==> config.mk <==
export PLATFORM = ihp-sg13g2
export DESIGN_NAME = uart_intpt_ident_flat
export DESIGN_NICKNAME = d
export VERILOG_FILES = /design/src/rtl/uart_pkg.sv /design/src/rtl/uart_intpt_ident_if.sv /design/src/rtl/uart_char_tout_cnt.sv /design/src/rtl/uart_intpt_ident.sv /design/src/flat_wrapper.sv
export SDC_FILE = /design/constraint.sdc
export NUM_CORES = 1
export LEC_CHECK = 0
export ABC_CLOCK_PERIOD_IN_PS = 800
export BUFFER_PORTS_ARGS = -buffer_cell sg13g2_buf_2
export CAP_MARGIN = 10
export CORE_AREA = 25 25 88 91
export CTS_BUF_LIST = sg13g2_buf_8
export DETAILED_ROUTE_END_ITERATION = 10
export DIE_AREA = 0 0 113 116
export GPL_TIMING_DRIVEN = 0
export HOLD_SLACK_MARGIN = 0.15
export SLEW_MARGIN = 30
export SYNTH_ARGS = -nofsm -noshare
export SYNTH_HDL_FRONTEND = slang
export SYNTH_SLANG_ARGS = --single-unit
==> constraint.sdc <==
create_clock -name clk -period 0.8 [get_ports clk]
set_input_delay 0.12 -clock clk [delete_from_list [all_inputs] [get_ports clk]]
set_output_delay 0.12 -clock clk [all_outputs]
set_load 0.02 [all_outputs]
==> src/rtl/uart_pkg.sv <==
// Shared types for the UART interrupt identification path.
// IIR codes and the fixed source priority used by uart_intpt_ident.
package uart_pkg;

    typedef enum logic [3:0] {
        IIR_NONE = 4'b0001,
        IIR_RLS  = 4'b0110,
        IIR_RDA  = 4'b0100,
        IIR_CTI  = 4'b1100,
        IIR_THRE = 4'b0010
    } uart_iir_id_e;

    // Highest pending source wins; IIR_NONE when nothing is pending.
    function automatic uart_iir_id_e iir_prio(input logic rls, input logic rda,
                                              input logic cti, input logic thre_p);
        uart_iir_id_e id;
        id = IIR_NONE;
        if (rls)         id = IIR_RLS;
        else if (rda)    id = IIR_RDA;
        else if (cti)    id = IIR_CTI;
        else if (thre_p) id = IIR_THRE;
        return id;
    endfunction

endpackage

==> src/rtl/uart_intpt_ident_if.sv <==
// Status/strobe bundle between the UART status logic, the CPU register file
// and the interrupt identification block.
interface uart_intpt_ident_if;
    logic       thre;
    logic       etbei;
    logic       pe;
    logic       fe;
    logic       bi;
    logic       elsi;
    logic       dr;
    logic       erbi;
    logic       below_level;
    logic       rx_fifo_empty;
    logic       rx_activity;
    logic       char_tick;
    logic       iir_rd;
    logic       thr_wr;
    logic [3:0] iir_id;
    logic       uart_intpt;

    modport master (
        output thre, etbei, pe, fe, bi, elsi, dr, erbi, below_level,
               rx_fifo_empty, rx_activity, char_tick, iir_rd, thr_wr,
        input  iir_id, uart_intpt
    );

    modport slave (
        input  thre, etbei, pe, fe, bi, elsi, dr, erbi, below_level,
               rx_fifo_empty, rx_activity, char_tick, iir_rd, thr_wr,
        output iir_id, uart_intpt
    );
endinterface

==> src/rtl/uart_char_tout_cnt.sv <==
// Character-timeout counter: counts char times of RX idle while the FIFO holds data.
// Exposes the next-cycle CTI pending flag so the IIR register sees it with one-cycle latency.
module uart_char_tout_cnt #(
    parameter int TOUT_CHARS = 4,
    parameter int CNT_W      = 3
) (
    input  logic clk,
    input  logic arst_n,
    input  logic i_rx_fifo_empty,
    input  logic i_rx_activity,
    input  logic i_erbi,
    input  logic i_char_tick,
    output logic o_cti_pend_nxt
);

    localparam logic [CNT_W-1:0] TC = CNT_W'(TOUT_CHARS);

    logic [CNT_W-1:0] r_cnt;
    logic [CNT_W-1:0] w_cnt_nxt;
    logic             w_hold;

    // Activity beats a coincident tick: the counter restarts from zero.
    assign w_hold = i_rx_fifo_empty | i_rx_activity | ~i_erbi;

    always_comb begin
        w_cnt_nxt = r_cnt;
        if (w_hold)
            w_cnt_nxt = '0;
        else if (i_char_tick && (r_cnt != TC))
            w_cnt_nxt = r_cnt + CNT_W'(1);
    end

    always_ff @(posedge clk or negedge arst_n) begin
        if (!arst_n) r_cnt <= '0;
        else         r_cnt <= w_cnt_nxt;
    end

    assign o_cti_pend_nxt = (w_cnt_nxt == TC);

endmodule

==> src/rtl/uart_intpt_ident.sv <==
// UART interrupt identification: prioritises sources, registers IIR[3:0] and the IRQ pin.
// Character timeout (CTI) is built only when UART_CHAR_TIMEOUT_EN is defined.
module uart_intpt_ident
    import uart_pkg::*;
#(
    parameter int TOUT_CHARS = 4,
    parameter int CNT_W      = 3
) (
    input  logic            clk,
    input  logic            arst_n,
    uart_intpt_ident_if.slave intf
);

    uart_iir_id_e r_iir_id;
    logic         r_intpt;
    logic         r_thre_pend;
    logic         r_thre_lvl_q;

    logic         w_thre_lvl;
    logic         w_thre_rise;
    logic         w_thre_clr;
    logic         w_thre_pend_nxt;
    logic         w_rls;
    logic         w_rda;
    logic         w_cti_pend_nxt;
    uart_iir_id_e w_iir_nxt;

`ifdef UART_CHAR_TIMEOUT_EN
    uart_char_tout_cnt #(
        .TOUT_CHARS (TOUT_CHARS),
        .CNT_W      (CNT_W)
    ) u_tout (
        .clk             (clk),
        .arst_n          (arst_n),
        .i_rx_fifo_empty (intf.rx_fifo_empty),
        .i_rx_activity   (intf.rx_activity),
        .i_erbi          (intf.erbi),
        .i_char_tick     (intf.char_tick),
        .o_cti_pend_nxt  (w_cti_pend_nxt)
    );
`else
    logic w_unused_tout;
    assign w_unused_tout  = &{1'b0, intf.rx_fifo_empty, intf.rx_activity, intf.char_tick};
    assign w_cti_pend_nxt = 1'b0;
`endif

    assign w_thre_lvl  = intf.thre & intf.etbei;
    assign w_thre_rise = w_thre_lvl & ~r_thre_lvl_q;
    // IIR read only acknowledges THRE if THRE is what the CPU actually saw.
    assign w_thre_clr  = intf.thr_wr | ~intf.etbei | (intf.iir_rd & (r_iir_id == IIR_THRE));

    always_comb begin
        w_thre_pend_nxt = r_thre_pend | w_thre_rise;
        if (w_thre_clr)
            w_thre_pend_nxt = 1'b0;
    end

    assign w_rls     = (intf.pe | intf.fe | intf.bi) & intf.elsi;
    assign w_rda     = intf.dr & intf.erbi & ~intf.below_level;
    assign w_iir_nxt = iir_prio(w_rls, w_rda, w_cti_pend_nxt & intf.erbi, w_thre_pend_nxt);

    // Level history resets high so a level still asserted across reset is not a fresh edge.
    always_ff @(posedge clk or negedge arst_n) begin
        if (!arst_n) begin
            r_thre_lvl_q <= 1'b1;
            r_thre_pend  <= 1'b0;
            r_iir_id     <= IIR_NONE;
            r_intpt      <= 1'b0;
        end else begin
            r_thre_lvl_q <= w_thre_lvl;
            r_thre_pend  <= w_thre_pend_nxt;
            r_iir_id     <= w_iir_nxt;
            r_intpt      <= (w_iir_nxt != IIR_NONE);
        end
    end

    assign intf.iir_id     = r_iir_id;
    assign intf.uart_intpt = r_intpt;

endmodule
==> src/flat_wrapper.sv <==
// flat-port wrapper written by rule: the top's interface ports become plain ports
module uart_intpt_ident_flat import uart_pkg::*;
#(
    parameter int TOUT_CHARS = 4,
    parameter int CNT_W      = 3
)
  (clk, arst_n, intf_thre, intf_etbei, intf_pe, intf_fe, intf_bi, intf_elsi, intf_dr, intf_erbi, intf_below_level, intf_rx_fifo_empty, intf_rx_activity, intf_char_tick, intf_iir_rd, intf_thr_wr, intf_iir_id, intf_uart_intpt);
  uart_intpt_ident_if intf_i ();
  input  logic clk;
  input  logic arst_n;
  input wire logic [$bits(intf_i.thre)-1:0] intf_thre;
  input wire logic [$bits(intf_i.etbei)-1:0] intf_etbei;
  input wire logic [$bits(intf_i.pe)-1:0] intf_pe;
  input wire logic [$bits(intf_i.fe)-1:0] intf_fe;
  input wire logic [$bits(intf_i.bi)-1:0] intf_bi;
  input wire logic [$bits(intf_i.elsi)-1:0] intf_elsi;
  input wire logic [$bits(intf_i.dr)-1:0] intf_dr;
  input wire logic [$bits(intf_i.erbi)-1:0] intf_erbi;
  input wire logic [$bits(intf_i.below_level)-1:0] intf_below_level;
  input wire logic [$bits(intf_i.rx_fifo_empty)-1:0] intf_rx_fifo_empty;
  input wire logic [$bits(intf_i.rx_activity)-1:0] intf_rx_activity;
  input wire logic [$bits(intf_i.char_tick)-1:0] intf_char_tick;
  input wire logic [$bits(intf_i.iir_rd)-1:0] intf_iir_rd;
  input wire logic [$bits(intf_i.thr_wr)-1:0] intf_thr_wr;
  output wire logic [$bits(intf_i.iir_id)-1:0] intf_iir_id;
  output wire logic [$bits(intf_i.uart_intpt)-1:0] intf_uart_intpt;
  assign intf_i.thre = intf_thre;
  assign intf_i.etbei = intf_etbei;
  assign intf_i.pe = intf_pe;
  assign intf_i.fe = intf_fe;
  assign intf_i.bi = intf_bi;
  assign intf_i.elsi = intf_elsi;
  assign intf_i.dr = intf_dr;
  assign intf_i.erbi = intf_erbi;
  assign intf_i.below_level = intf_below_level;
  assign intf_i.rx_fifo_empty = intf_rx_fifo_empty;
  assign intf_i.rx_activity = intf_rx_activity;
  assign intf_i.char_tick = intf_char_tick;
  assign intf_i.iir_rd = intf_iir_rd;
  assign intf_i.thr_wr = intf_thr_wr;
  assign intf_iir_id = intf_i.iir_id;
  assign intf_uart_intpt = intf_i.uart_intpt;
  uart_intpt_ident #(.TOUT_CHARS(TOUT_CHARS), .CNT_W(CNT_W)) u_core (.clk(clk), .arst_n(arst_n), .intf(intf_i));
endmodule
* After elaboration in Yosys (flattened, before gate mapping)
Cells that the tools add are included. Widths: inputs -> output; s select.
Operators by class: $add $sub $neg 0, multiply operators 0, div/mod/pow operators 0, order comparisons 0, eq/ne operators 2, shift-type cells 0, mux-type cells 4, bitwise gates (word level) 14, reductions and logical operators 0
Operator list (count):
- $mux 4 | 2
- $and 1x1->1 | 6
- $or 1x1->1 | 5
- $eq 4x2->1 const B | 1
- $ne 4x1->1 const B | 1
- $not 1->1 | 3
- $mux 2 | 1
- $mux 1 | 1
Storage, ports and cells: register bits after elaboration 7, bits in latches 0, RAM bits 0, ROM bits 0, bits of input ports 16, memories kept 0

* Logic depth before layout (Yosys ltp)
Gate-level depths: netlist of the first run.
depth after elaboration 8, mapped depth 3

* Least setup slack after synthesis of the first run
OpenSTA, ideal clock, no wires.
path kind reg2reg, start point register u_core.r_iir_id[1], in the netlist u_core.intf.iir_id[1], end point register u_core.r_iir_id[1], in the netlist u_core.intf.iir_id[1], library setup time 118 ps, arrival 595 ps, required time 682 ps, path slack 88 ps, cell stages (with the launch flop) 4, path buffers 0, clock period less this slack 712 ps, cells stage by stage dfrbpq_1 -> nor2b_1 -> a221oi_1 -> a21o_1
Between the ends: word-level cells in the longest chain between the ends 7
Ends and longest elaborated chain:
- start, declared | RTL line uart_intpt_ident.sv:14 | uart_iir_id_e r_iir_id;
- start signal, assigned | RTL line uart_intpt_ident.sv:72 | r_iir_id <= w_iir_nxt;
- $eq 4x2->1 | RTL line uart_intpt_ident.sv:50 | assign w_thre_clr = intf.thr_wr | ~intf.etbei | (intf.iir_rd & (r_iir_id == IIR_THRE));
- $and 1x1->1 | RTL line uart_intpt_ident.sv:50
- $or 1x1->1 | RTL line uart_intpt_ident.sv:50
- $mux 1 | RTL line uart_intpt_ident.sv:54 | if (w_thre_clr)
- via u_core.w_thre_pend_nxt | RTL line uart_intpt_ident.sv:22 | logic w_thre_pend_nxt;
- $mux 2 | RTL line uart_pkg.sv:21 | else if (thre_p) id = IIR_THRE;
- $mux 4 | RTL line uart_pkg.sv:19 | else if (rda) id = IIR_RDA;
- $mux 4 | RTL line uart_pkg.sv:18 | if (rls) id = IIR_RLS;
- via u_core.w_iir_nxt[1] | RTL line uart_intpt_ident.sv:26 | uart_iir_id_e w_iir_nxt;
The timed path passes the listed nets, and every way through them passes these cells.

* Worst setup path after layout of the first run
start point register u_core.r_iir_id[0], in the netlist u_core.intf.iir_id[0], end point register u_core.r_iir_id[1], in the netlist u_core.intf.iir_id[1]
The elaborated chain is that of the path after synthesis.

==> run metrics, run 1 <==
Finish-stage setup viols 0; core area 4010 um2; initial antenna violation count 0; wire length on Metal4 0 um; total vias in the final route 191; Mapped Nets 39; grt ovf 0; Yosys cell types 15; Critical Path AT 0.72 ns; Initial Utilization 0.1104; DRT Wirelength 1166 um; Std-Cell Rows 17; Setup crit start u_core.intf.iir_id[0]$_DFF_PN1_; Final Non-Filler Cells 45; Yosys reg bits 6; cell with the most instances after synthesis dfrbpq_1; CP max FO 3; Die Area 13,110 um2; Worst VDD drop 5.054 mV; max-cap viol count 0; vias in the first global route 223; Mapped Area 442.7 um2; Final Cycle Share 0.9011; R2R Path End u_core.intf.iir_id[1]$_DFF_PN0_; Worst-Margin Slew 0.2015 ns; pins over their fanout limit 0; clock-pin slew on the worst setup and hold paths 0.02 ns; port bufs 16; Bufs on Longest Clock Path 2; placed cells 39; crit end category flip-flop; initial DRC count 15; GPL Wtd Cong 0.5207; CTS tree built; Hold Vio Cnt, Final 0; fillers 303; CTS buffer count 3; gr usage total 0.01339; FF-to-FF path depth 3; Metal2 wire length 596 um; Worst Setup Start Kind flip-flop; sequential-to-total area share from yosys stat 0.6639; Syn Inst Count 23; clock sink count 6; clk root buf buf_8; Worst Skew 0.0002871 ns; Tmin final 0.7209 ns; DRC Markers 0; top post-synthesis cells by area dfrbpq_1 66%, inv_1 3.7%, a221oi_1 3.3%; Synth Area per Inst 19.25 um2; first-pass GRT wire length 1612 um; cts repair resizes 0; Yosys top cell area share 0.6639; Max Slew Vio Count 0; Slew HR 0.9196; largest net degree at the start of global routing 7; via density per instance 4.244; WS Path Type reg -> reg; Worst-Skew Late Latency 0.12 ns; DIE HEIGHT 116 um; RSZ-0062 raised after global routing true; reg-to-reg startpoint u_core.intf.iir_id[0]$_DFF_PN1_; diode count 0; r2r setup slk 0.08 ns; setup_tns 0 ns; status finished clean; H-tree depth 1; Fmax 1387 MHz; Area Growth Syn to Fin 57.79%; Layout Nets 63; Pre-Repair DR Iteration Count 2; Post-synth top cells 6 x dfrbpq_1, 3 x inv_1, 2 x nand2_1; Routed Antenna Nets 0; Tapcell Cnt 0; Avg WL per Cell 25.91 um; CP Data Required Time 0.80 ns; fraction of layout cells with a size suffix above 1 0.4444; leading register cell type out of synthesis dfrbpq_1; total number of yosys warnings 1; DR WL Metal3 570 um; hold crit path type in -> async; leakage 0.2094 uW; PD cells 1226 nW/um2; Top Ports 21; Yosys top cell by area dfrbpq_1; die extent in x 113 um
-- report_power, final --
part           switching, uW  internal, uW  total (uW)
registers               4.27           420         425
logic                   34.0          41.6        75.6
clock network           81.8           274         356
-- placed cells by master (no fill, tap or decap) --
cell	netlist	layout
a21o_1	1	1
a221oi_1	1	1
and2_1	1	1
buf_1	1	2
buf_2	0	16
buf_8	0	3
dfrbpq_1	6	6
dlygate4sd3_1	0	2
inv_1	3	3
nand2_1	2	2
nand2b_1	1	1
nand3b_1	1	1
nor2_1	1	1
nor2b_1	1	1
nor3_1	1	1
o21ai_1	1	1
or2_2	1	1
tielo	1	1
-- routing by layer --
metal	share of wire	track usage	vias to the layer above
Metal5	0	0	-
Metal4	0	0	0
Metal3	0.49	0.02044	0
Metal2	0.51	0.03446	71
Metal1	-	-	120
-- critical path, cell delays in order, from the launching register on --
cell and delay [ns]:
dfrbpq_1 0.17, and2_1 0.07, a221oi_1 0.21, a21o_1 0.15
-- sequential cells by signal, summed over array words and instances (netlist names) --
register / count
u_core.intf.uart_intpt: 1
u_core.r_thre_lvl_q: 1
u_core.intf.iir_id: 3
u_core.r_thre_pend: 1
-- what timing repair did --
action | in CTS | in global routing
hold endpoints to repair | 1 | 0
setup buffers | 0 | 1
setup endpoints to repair | 0 | 3
hold buffers | 2 | 0
-- cell families (layout without fill, tap and decap cells) --
family / Yosys count / in the layout / synth area share
compound gates: 3 / 3 / 0.08197
flops: 6 / 6 / 0.6639
other cells: 1 / 1 / 0.01639
buf+inv: 4 / 26 / 0.05328
simple gates: 9 / 9 / 0.1844
-- per-stage QoR --
step	setup slack [ns]	cell area [um2]	total power (uW)	utilization	hold WS (ns)
floorplan	0.08763	442.7	457.3	-	0.1843
global placement	0.08389	587.9	496.5	0.1466	0.2660
detailed placement	0.05949	587.9	498.0	0.1466	0.2704
CTS	0.05347	691.3	863.0	0.1724	0.2041
global route	0.0006115	698.5	880.5	0.1742	0.2230
finish	0.07913	698.5	856.6	0.1742	0.2199
-- worst max-delay path by stage --
| stage | end | depth (start not counted) | slack (ns) |
|---|---|---|---|
| floorplan | u_core.intf.iir_id[1]$_DFF_PN0_ | 3 | 0.09 |
| global placement | u_core.intf.iir_id[1]$_DFF_PN0_ | 4 | 0.08 |
| CTS | u_core.intf.iir_id[1]$_DFF_PN0_ | 3 | 0.05 |
| finish | u_core.intf.iir_id[1]$_DFF_PN0_ | 3 | 0.08 |
| detailed placement | u_core.intf.iir_id[1]$_DFF_PN0_ | 3 | 0.06 |
| global route | u_core.intf.iir_id[1]$_DFF_PN0_ | 3 | 0.0006 |
-- layout make-up --
class / instances / area (um2) / area share
Sequential cell: 6 / 293.9 / 0.4208
Tie cell: 1 / 7.258 / 0.01039
Inverter: 3 / 16.33 / 0.02338
Clock buffer: 3 / 70.76 / 0.1013
Multi-Input combinational cell: 12 / 117.9 / 0.1688
Buffer: 1 / 7.258 / 0.01039
Timing Repair Buffer: 19 / 185.1 / 0.2649
No activity file was read; power rests on OpenSTA's default activity.
==> run 2, diff against run 1 <==
--- a/config.mk
+++ b/config.mk
@@ -8,12 +8,15 @@
 export ABC_CLOCK_PERIOD_IN_PS = 800
 export BUFFER_PORTS_ARGS = -buffer_cell sg13g2_buf_2
 export CAP_MARGIN = 10
+export CELL_PAD_IN_SITES_DETAIL_PLACEMENT = 1
+export CELL_PAD_IN_SITES_GLOBAL_PLACEMENT = 2
 export CORE_AREA = 25 25 88 91
 export CTS_BUF_LIST = sg13g2_buf_8
 export DETAILED_ROUTE_END_ITERATION = 10
 export DIE_AREA = 0 0 113 116
 export GPL_TIMING_DRIVEN = 0
 export HOLD_SLACK_MARGIN = 0.15
+export PLACE_DENSITY_LB_ADDON = 0.1
 export SLEW_MARGIN = 30
 export SYNTH_ARGS = -nofsm -noshare
 export SYNTH_HDL_FRONTEND = slang
==> run 2 against run 1 <==
Net effect:
- critical endpoint is now u_core.intf.iir_id[0]$_DFF_PN1_
- clock skew hardly changed
- non-clock buffer count is 1 lower
- sequential share of layout area is 0.44 points higher
- sequential power hardly changed
- setup slack better by 0.0022 ns
==> run metrics, run 2 (synthesis gave the netlist of run 1 again) <==
status finished clean; DRC Markers 0 (unchanged); fraction of layout cells with a size suffix above 1 0.4545 (+0.01010); CTS buffer count 3 (unchanged); Initial Utilization 0.1104 (unchanged); Final Cycle Share 0.8984 (-0.002732); Top Ports 21 (unchanged); Metal4 Track Usage GR 0 (unchanged); Tmin final 0.7187 ns (-0.002186 ns); Fmax 1391 MHz (+0.30%); Std-Cell Rows 17 (unchanged); grt ovf 0 (unchanged); Layout Nets 62 (-1.6%); clock-pin slew on the worst setup and hold paths 0.02 ns (about the same); Final HPWL DP 1048 um; die extent in x 113 um (unchanged); diode count 0 (unchanged); # Post-CTS Setup Buffers 0 (unchanged); Final Non-Filler Cells 44 (-2.2%); Worst Skew 0.0004649 ns (+0.0001778 ns); port bufs 16 (unchanged); pins over their fanout limit 0 (unchanged); total vias in the final route 207 (+8.4%); RSZ-0062 raised after global routing false; Pre-Repair DR Iteration Count 2 (unchanged); clock sink count 6 (unchanged); Hold Vio Cnt, Final 0 (unchanged); DIE HEIGHT 116 um (unchanged); placed cells 39 (unchanged); fin worst setup slack 0.08132 ns (+0.002186 ns); Bufs on Longest Clock Path 2 (unchanged); Slew HR 0.9217 (+0.002109); Worst Setup Start Kind flip-flop; CP max stage delay 0.21 ns (about the same); DRT Wirelength 1188 um (+1.9%); r2r setup slk 0.08 ns (about the same); Area Growth Syn to Fin 56.15%; most used routing layer in global routing Metal2; hold crit path type in -> reg; worst hold path cell count 3; family with the most delay on the worst path simple AND/OR/NAND/NOR gates; CP bufs+invs 0 (unchanged); CP Data Required Time 0.80 ns (about the same); Die Area 13,110 um2 (unchanged); H-tree depth 1 (unchanged); Worst path depth 3 (unchanged); Routed Antenna Nets 0 (unchanged); Finish-stage setup viols 0 (unchanged); clk root buf buf_8; Max Slew Vio Count 0 (unchanged); final instance area 691.3 um2 (-1.0%); Pwr Total 854.2 uW (-0.28%); grt Metal2 use 0.03833 (+0.003868); vias in the first global route 270 (+21%); setup_tns 0 ns (unchanged); Worst VDD drop 14.77 mV (+190%); initial DRC count 16 (+1); first-pass GRT wire length 1864 um (+16%); core area 4010 um2 (unchanged); GPL Wtd Cong 0.4985 (-4.3%); PD cells 1236 nW/um2 (+0.77%); Worst-Margin Slew 0.1962 ns (-0.005288 ns); max-cap viol count 0 (unchanged); largest net degree at the start of global routing 7 (unchanged); most frequent cells in the layout 16 x buf_2, 6 x dfrbpq_1, 3 x inv_1, 3 x buf_8; max reg flops 3 (unchanged); slowest CP cell a221oi_1; Critical Path AT 0.72 ns (about the same); Tapcell Cnt 0 (unchanged); pre-CTS WS 0.06456 ns (+0.005073 ns); crit end category flip-flop; FF-to-FF path depth 3 (unchanged); WS Path Type reg -> reg; Worst-Skew Late Latency 0.12 ns (about the same); CP max FO 3 (unchanged); gr usage total 0.01495 (+0.001566); CTS tree built; via density per instance 4.705 (+11%); leakage 0.2053 uW (-1.9%); Placement Cell Area 587.9 um2 (unchanged); critical path cell sequence nor2b_1 -> a221oi_1 -> or2_2; Avg WL per Cell 27.00 um (+4.2%); Metal3 usage 0.02296 (+0.002520); most common cell after layout, fill and taps aside buf_2; initial antenna violation count 0 (unchanged)
-- run 2: worst min-delay path, delay by kind of cell --
kind,cells,cell delay [ns]
and+or+nand+nor,1,0.04
AOI/OAI and AO/OA,1,0.05
buffers and inverters,1,0.06
-- run 2: where the power goes --
part,internal [uW],switching [uW],total (uW)
clock,274,80.3,355
combinational,41.0,33.7,74.7
sequential,420,4.30,425
total,736,118,854
-- run 2: layer usage --
metal	wire [um]	up-vias
Metal1	-	119
Metal5	0	-
Metal3	607	0
Metal4	0	0
Metal2	580	88
-- run 2: metrics by stage --
| stage | hold slack, ns | util |
|---|---|---|
| 2_1_floorplan | 0.1843 | - |
| 3_3_place_gp | 0.2620 | 0.1466 |
| 3_5_place_dp | 0.2684 | 0.1466 |
| 4_1_cts | 0.2011 | 0.1724 |
| 5_1_grt | 0.2160 | 0.1724 |
| 6_report | 0.1987 | 0.1724 |
-- run 2: cell type report --
type	count	area (um2)
inverter	3	16.33
multi-input combinational	12	117.9
fill	319	3319
sequential	6	293.9
timing repair buffer	18	177.8
buffer	1	7.258
tie	1	7.258
clock buffer	3	70.76
-- run 2: path summary, 6_finish.rpt --
check / startpoint / endpoint
setup / recovery: u_core.intf.iir_id[1]$_DFF_PN0_ / u_core.intf.iir_id[0]$_DFF_PN1_
hold / removal: intf_etbei / u_core.r_thre_pend$_DFF_PN0_
setup reg to reg: u_core.intf.iir_id[1]$_DFF_PN0_ / u_core.intf.iir_id[0]$_DFF_PN1_
hold reg to reg: u_core.r_thre_pend$_DFF_PN0_ / u_core.r_thre_pend$_DFF_PN0_
max in group asynchronous: arst_n / u_core.r_thre_pend$_DFF_PN0_
min in group asynchronous: arst_n / u_core.intf.iir_id[2]$_DFF_PN0_
-- run 2: timing repair --
item,CTS,global route
resized for setup,0,0
hold endpoints to repair,1,0
hold buffers,2,0
==> run 3, diff against run 2 <==
--- a/config.mk
+++ b/config.mk
@@ -5,7 +5,7 @@
 export SDC_FILE = /design/constraint.sdc
 export NUM_CORES = 1
 export LEC_CHECK = 0
-export ABC_CLOCK_PERIOD_IN_PS = 800
+export ABC_CLOCK_PERIOD_IN_PS = 900
 export BUFFER_PORTS_ARGS = -buffer_cell sg13g2_buf_2
 export CAP_MARGIN = 10
 export CELL_PAD_IN_SITES_DETAIL_PLACEMENT = 1
==> constraint.sdc (replaced) <==
create_clock -name clk -period 0.9 [get_ports clk]
set_input_delay 0.135 -clock clk [delete_from_list [all_inputs] [get_ports clk]]
set_output_delay 0.135 -clock clk [all_outputs]
set_load 0.02 [all_outputs]
==> run 3 against run 2 <==
Net effect:
- combinational power down 18%
- worst hold slack worse by 0.041 ns
- non-clock buffer count down 2
- power down 12%
- via count down 3.4%
- global-route usage about the same
- final cell count down 4.5%
- first-iteration DRC count unchanged
- wire length down 3.4%
- register-to-register slack better by 0.10 ns
- setup slack better by 0.10 ns
- critical endpoint unchanged
- largest cell class unchanged
==> run metrics, run 3 (synthesis gave the netlist of run 1 again) <==
DRT Wirelength 1148 um (-3.4%); Critical Path AT 0.72 ns (about the same); first-pass GRT wire length 1778 um (-4.6%); CTS tree built; # Post-CTS Setup Buffers 0 (unchanged); initial DRC count 16 (unchanged); clk root buf buf_8; grt ovf 0 (unchanged); Hold Vio Cnt, Final 0 (unchanged); Finish-stage setup viols 0 (unchanged); die extent in x 113 um (unchanged); Routed Antenna Nets 0 (unchanged); port bufs 16 (unchanged); Top Ports 21 (unchanged); register area 293.9 um2 (unchanged); slowest CP cell a221oi_1; Worst-Margin Slew 0.1962 ns (unchanged); Final HPWL DP 1048 um (unchanged); fin worst setup slack 0.1813 ns (+0.1000 ns); P_sw 104.4 uW (-12%); largest net degree at the start of global routing 7 (unchanged); CTS buffer count 3 (unchanged); initial antenna violation count 0 (unchanged); CP Data Required Time 0.90 ns (+0.10 ns); Final Cycle Share 0.7985 (-0.09982); hold crit path type in -> reg; Avg WL per Cell 27.33 um (+1.2%); WS Path Type reg -> reg; Layout Nets 60 (-3.2%); Bufs on Longest Clock Path 2 (unchanged); via density per instance 4.762 (+1.2%); CP bufs+invs 0 (unchanged); r2r setup slk 0.18 ns (+0.10 ns); setup_tns 0 ns (unchanged); cts repair resizes 0 (unchanged); Clock Power Share 0.418 (+0.003); Tapcell Cnt 0 (unchanged); Slew HR 0.9217 (unchanged); DRC Markers 0 (unchanged); total vias in the final route 200 (-3.4%); hold buffer count at CTS 0 (-2); CP max FO 3 (unchanged); fraction of layout cells with a size suffix above 1 0.4762 (+0.02165); Initial Utilization 0.1104 (unchanged); Pwr Total 753.9 uW (-12%); diode count 0 (unchanged); RSZ-0062 raised after global routing false; area of the multi-input gates 117.9 um2 (unchanged); critical path cell sequence nor2b_1 -> a221oi_1 -> or2_2; Worst VDD drop 13.13 mV (-11%); Worst-Skew Late Latency 0.12 ns (about the same); leakage 0.2069 uW (+0.77%); Tmin final 0.7187 ns (+0.0000004000 ns); Internal 649.3 uW (-12%); wire length on Metal4 0 um (unchanged); worst hold slack 0.1572 ns (-0.04146 ns); sequential power share 0.501 (+0.004); Fmax 1391 MHz (unchanged); DR WL Metal3 597 um (-1.6%); Pre-Repair DR Iteration Count 2 (unchanged); vias in the first global route 257 (-4.8%); Area Growth Syn to Fin 48.77%; max-cap viol count 0 (unchanged); clock-pin slew on the worst setup and hold paths 0.02 ns (about the same); Die Area 13,110 um2 (unchanged); gr usage total 0.01448 (-0.0004697); core area 4010 um2 (unchanged); most frequent cells in the layout 16 x buf_2, 6 x dfrbpq_1, 3 x inv_1, 3 x buf_8, 2 x nand2_1; pre-CTS WS 0.1496 ns (+0.08500 ns); pins over their fanout limit 0 (unchanged); Metal2 wire length 551 um (-5.0%); Worst Setup Start Kind flip-flop; status finished clean; CP max stage delay 0.21 ns (about the same); most common cell after layout, fill and taps aside buf_2; max reg flops 3 (unchanged); DIE HEIGHT 116 um (unchanged); Std-Cell Rows 17 (unchanged); Worst Skew 0.0004649 ns (unchanged); GPL Wtd Cong 0.4985 (unchanged); family with the most delay on the worst path simple AND/OR/NAND/NOR gates; H-tree depth 1 (unchanged); sw frac 0.1384 (about the same); PD cells 1145 nW/um2 (-7.4%); clock sink count 6 (unchanged); combinational share of power 0.081 (-0.006); Max Slew Vio Count 0 (unchanged); crit end category flip-flop; fillers 319 (unchanged)
[run 3: changes by cell type in the layout (fill, tap and decap cells not counted)]
cell and delta:
dlygate4sd3_1 -2
[run 3: final timing paths]
path	start	end	depth (start not counted)
max	u_core.intf.iir_id[1]$_DFF_PN0_	u_core.intf.iir_id[0]$_DFF_PN1_	3
min	intf_etbei	u_core.r_thre_lvl_q$_DFF_PN1_	2
max reg2reg	u_core.intf.iir_id[1]$_DFF_PN0_	u_core.intf.iir_id[0]$_DFF_PN1_	3
min reg2reg	u_core.r_thre_pend$_DFF_PN0_	u_core.r_thre_pend$_DFF_PN0_	2
max in group asynchronous	arst_n	u_core.r_thre_pend$_DFF_PN0_	1
min in group asynchronous	arst_n	u_core.intf.iir_id[2]$_DFF_PN0_	1
[run 3: metrics by stage]
stage | area [um2] | std cells | util
4_1_cts | 658.6 | 42 | 0.1643
3_3_place_gp | 587.9 | 39 | 0.1466
2_1_floorplan | 442.7 | 23 | -
3_5_place_dp | 587.9 | 39 | 0.1466
6_report | 658.6 | 42 | 0.1643
5_1_grt | 658.6 | 42 | 0.1643
[run 3: layer usage]
metal / GRT usage / share of wire / vias to the layer above
Metal1: - / - / 115
Metal2: 0.03692 / 0.48 / 85
Metal3: 0.02240 / 0.52 / 0
Metal4: 0 / 0 / 0
Metal5: 0 / 0 / -
[run 3: worst reg2reg max path, stage by stage, from the launching register on]
cell and delay (ns):
dfrbpq_1 0.17, nor2b_1 0.07, a221oi_1 0.21, or2_2 0.15
[run 3: layout make-up]
type / instances / area share
buffer: 1 / 0.01102
clock buffer: 3 / 0.1074
sequential: 6 / 0.4463
tie: 1 / 0.01102
multi-input combinational: 12 / 0.1791
timing repair buffer: 16 / 0.2204
inverter: 3 / 0.02479
[run 3: power by group through the flow]
| stage | registers (uW) | logic, uW | clock network [uW] |
|---|---|---|---|
| CTS | 378 | 63.6 | 321 |
| finish | 377 | 60.9 | 315 |
| detailed placement | 380 | 63.4 | 0 |
| global route | 379 | 69.7 | 333 |
| floorplan | 386 | 20.7 | 0 |
| global placement | 380 | 62.8 | 0 |
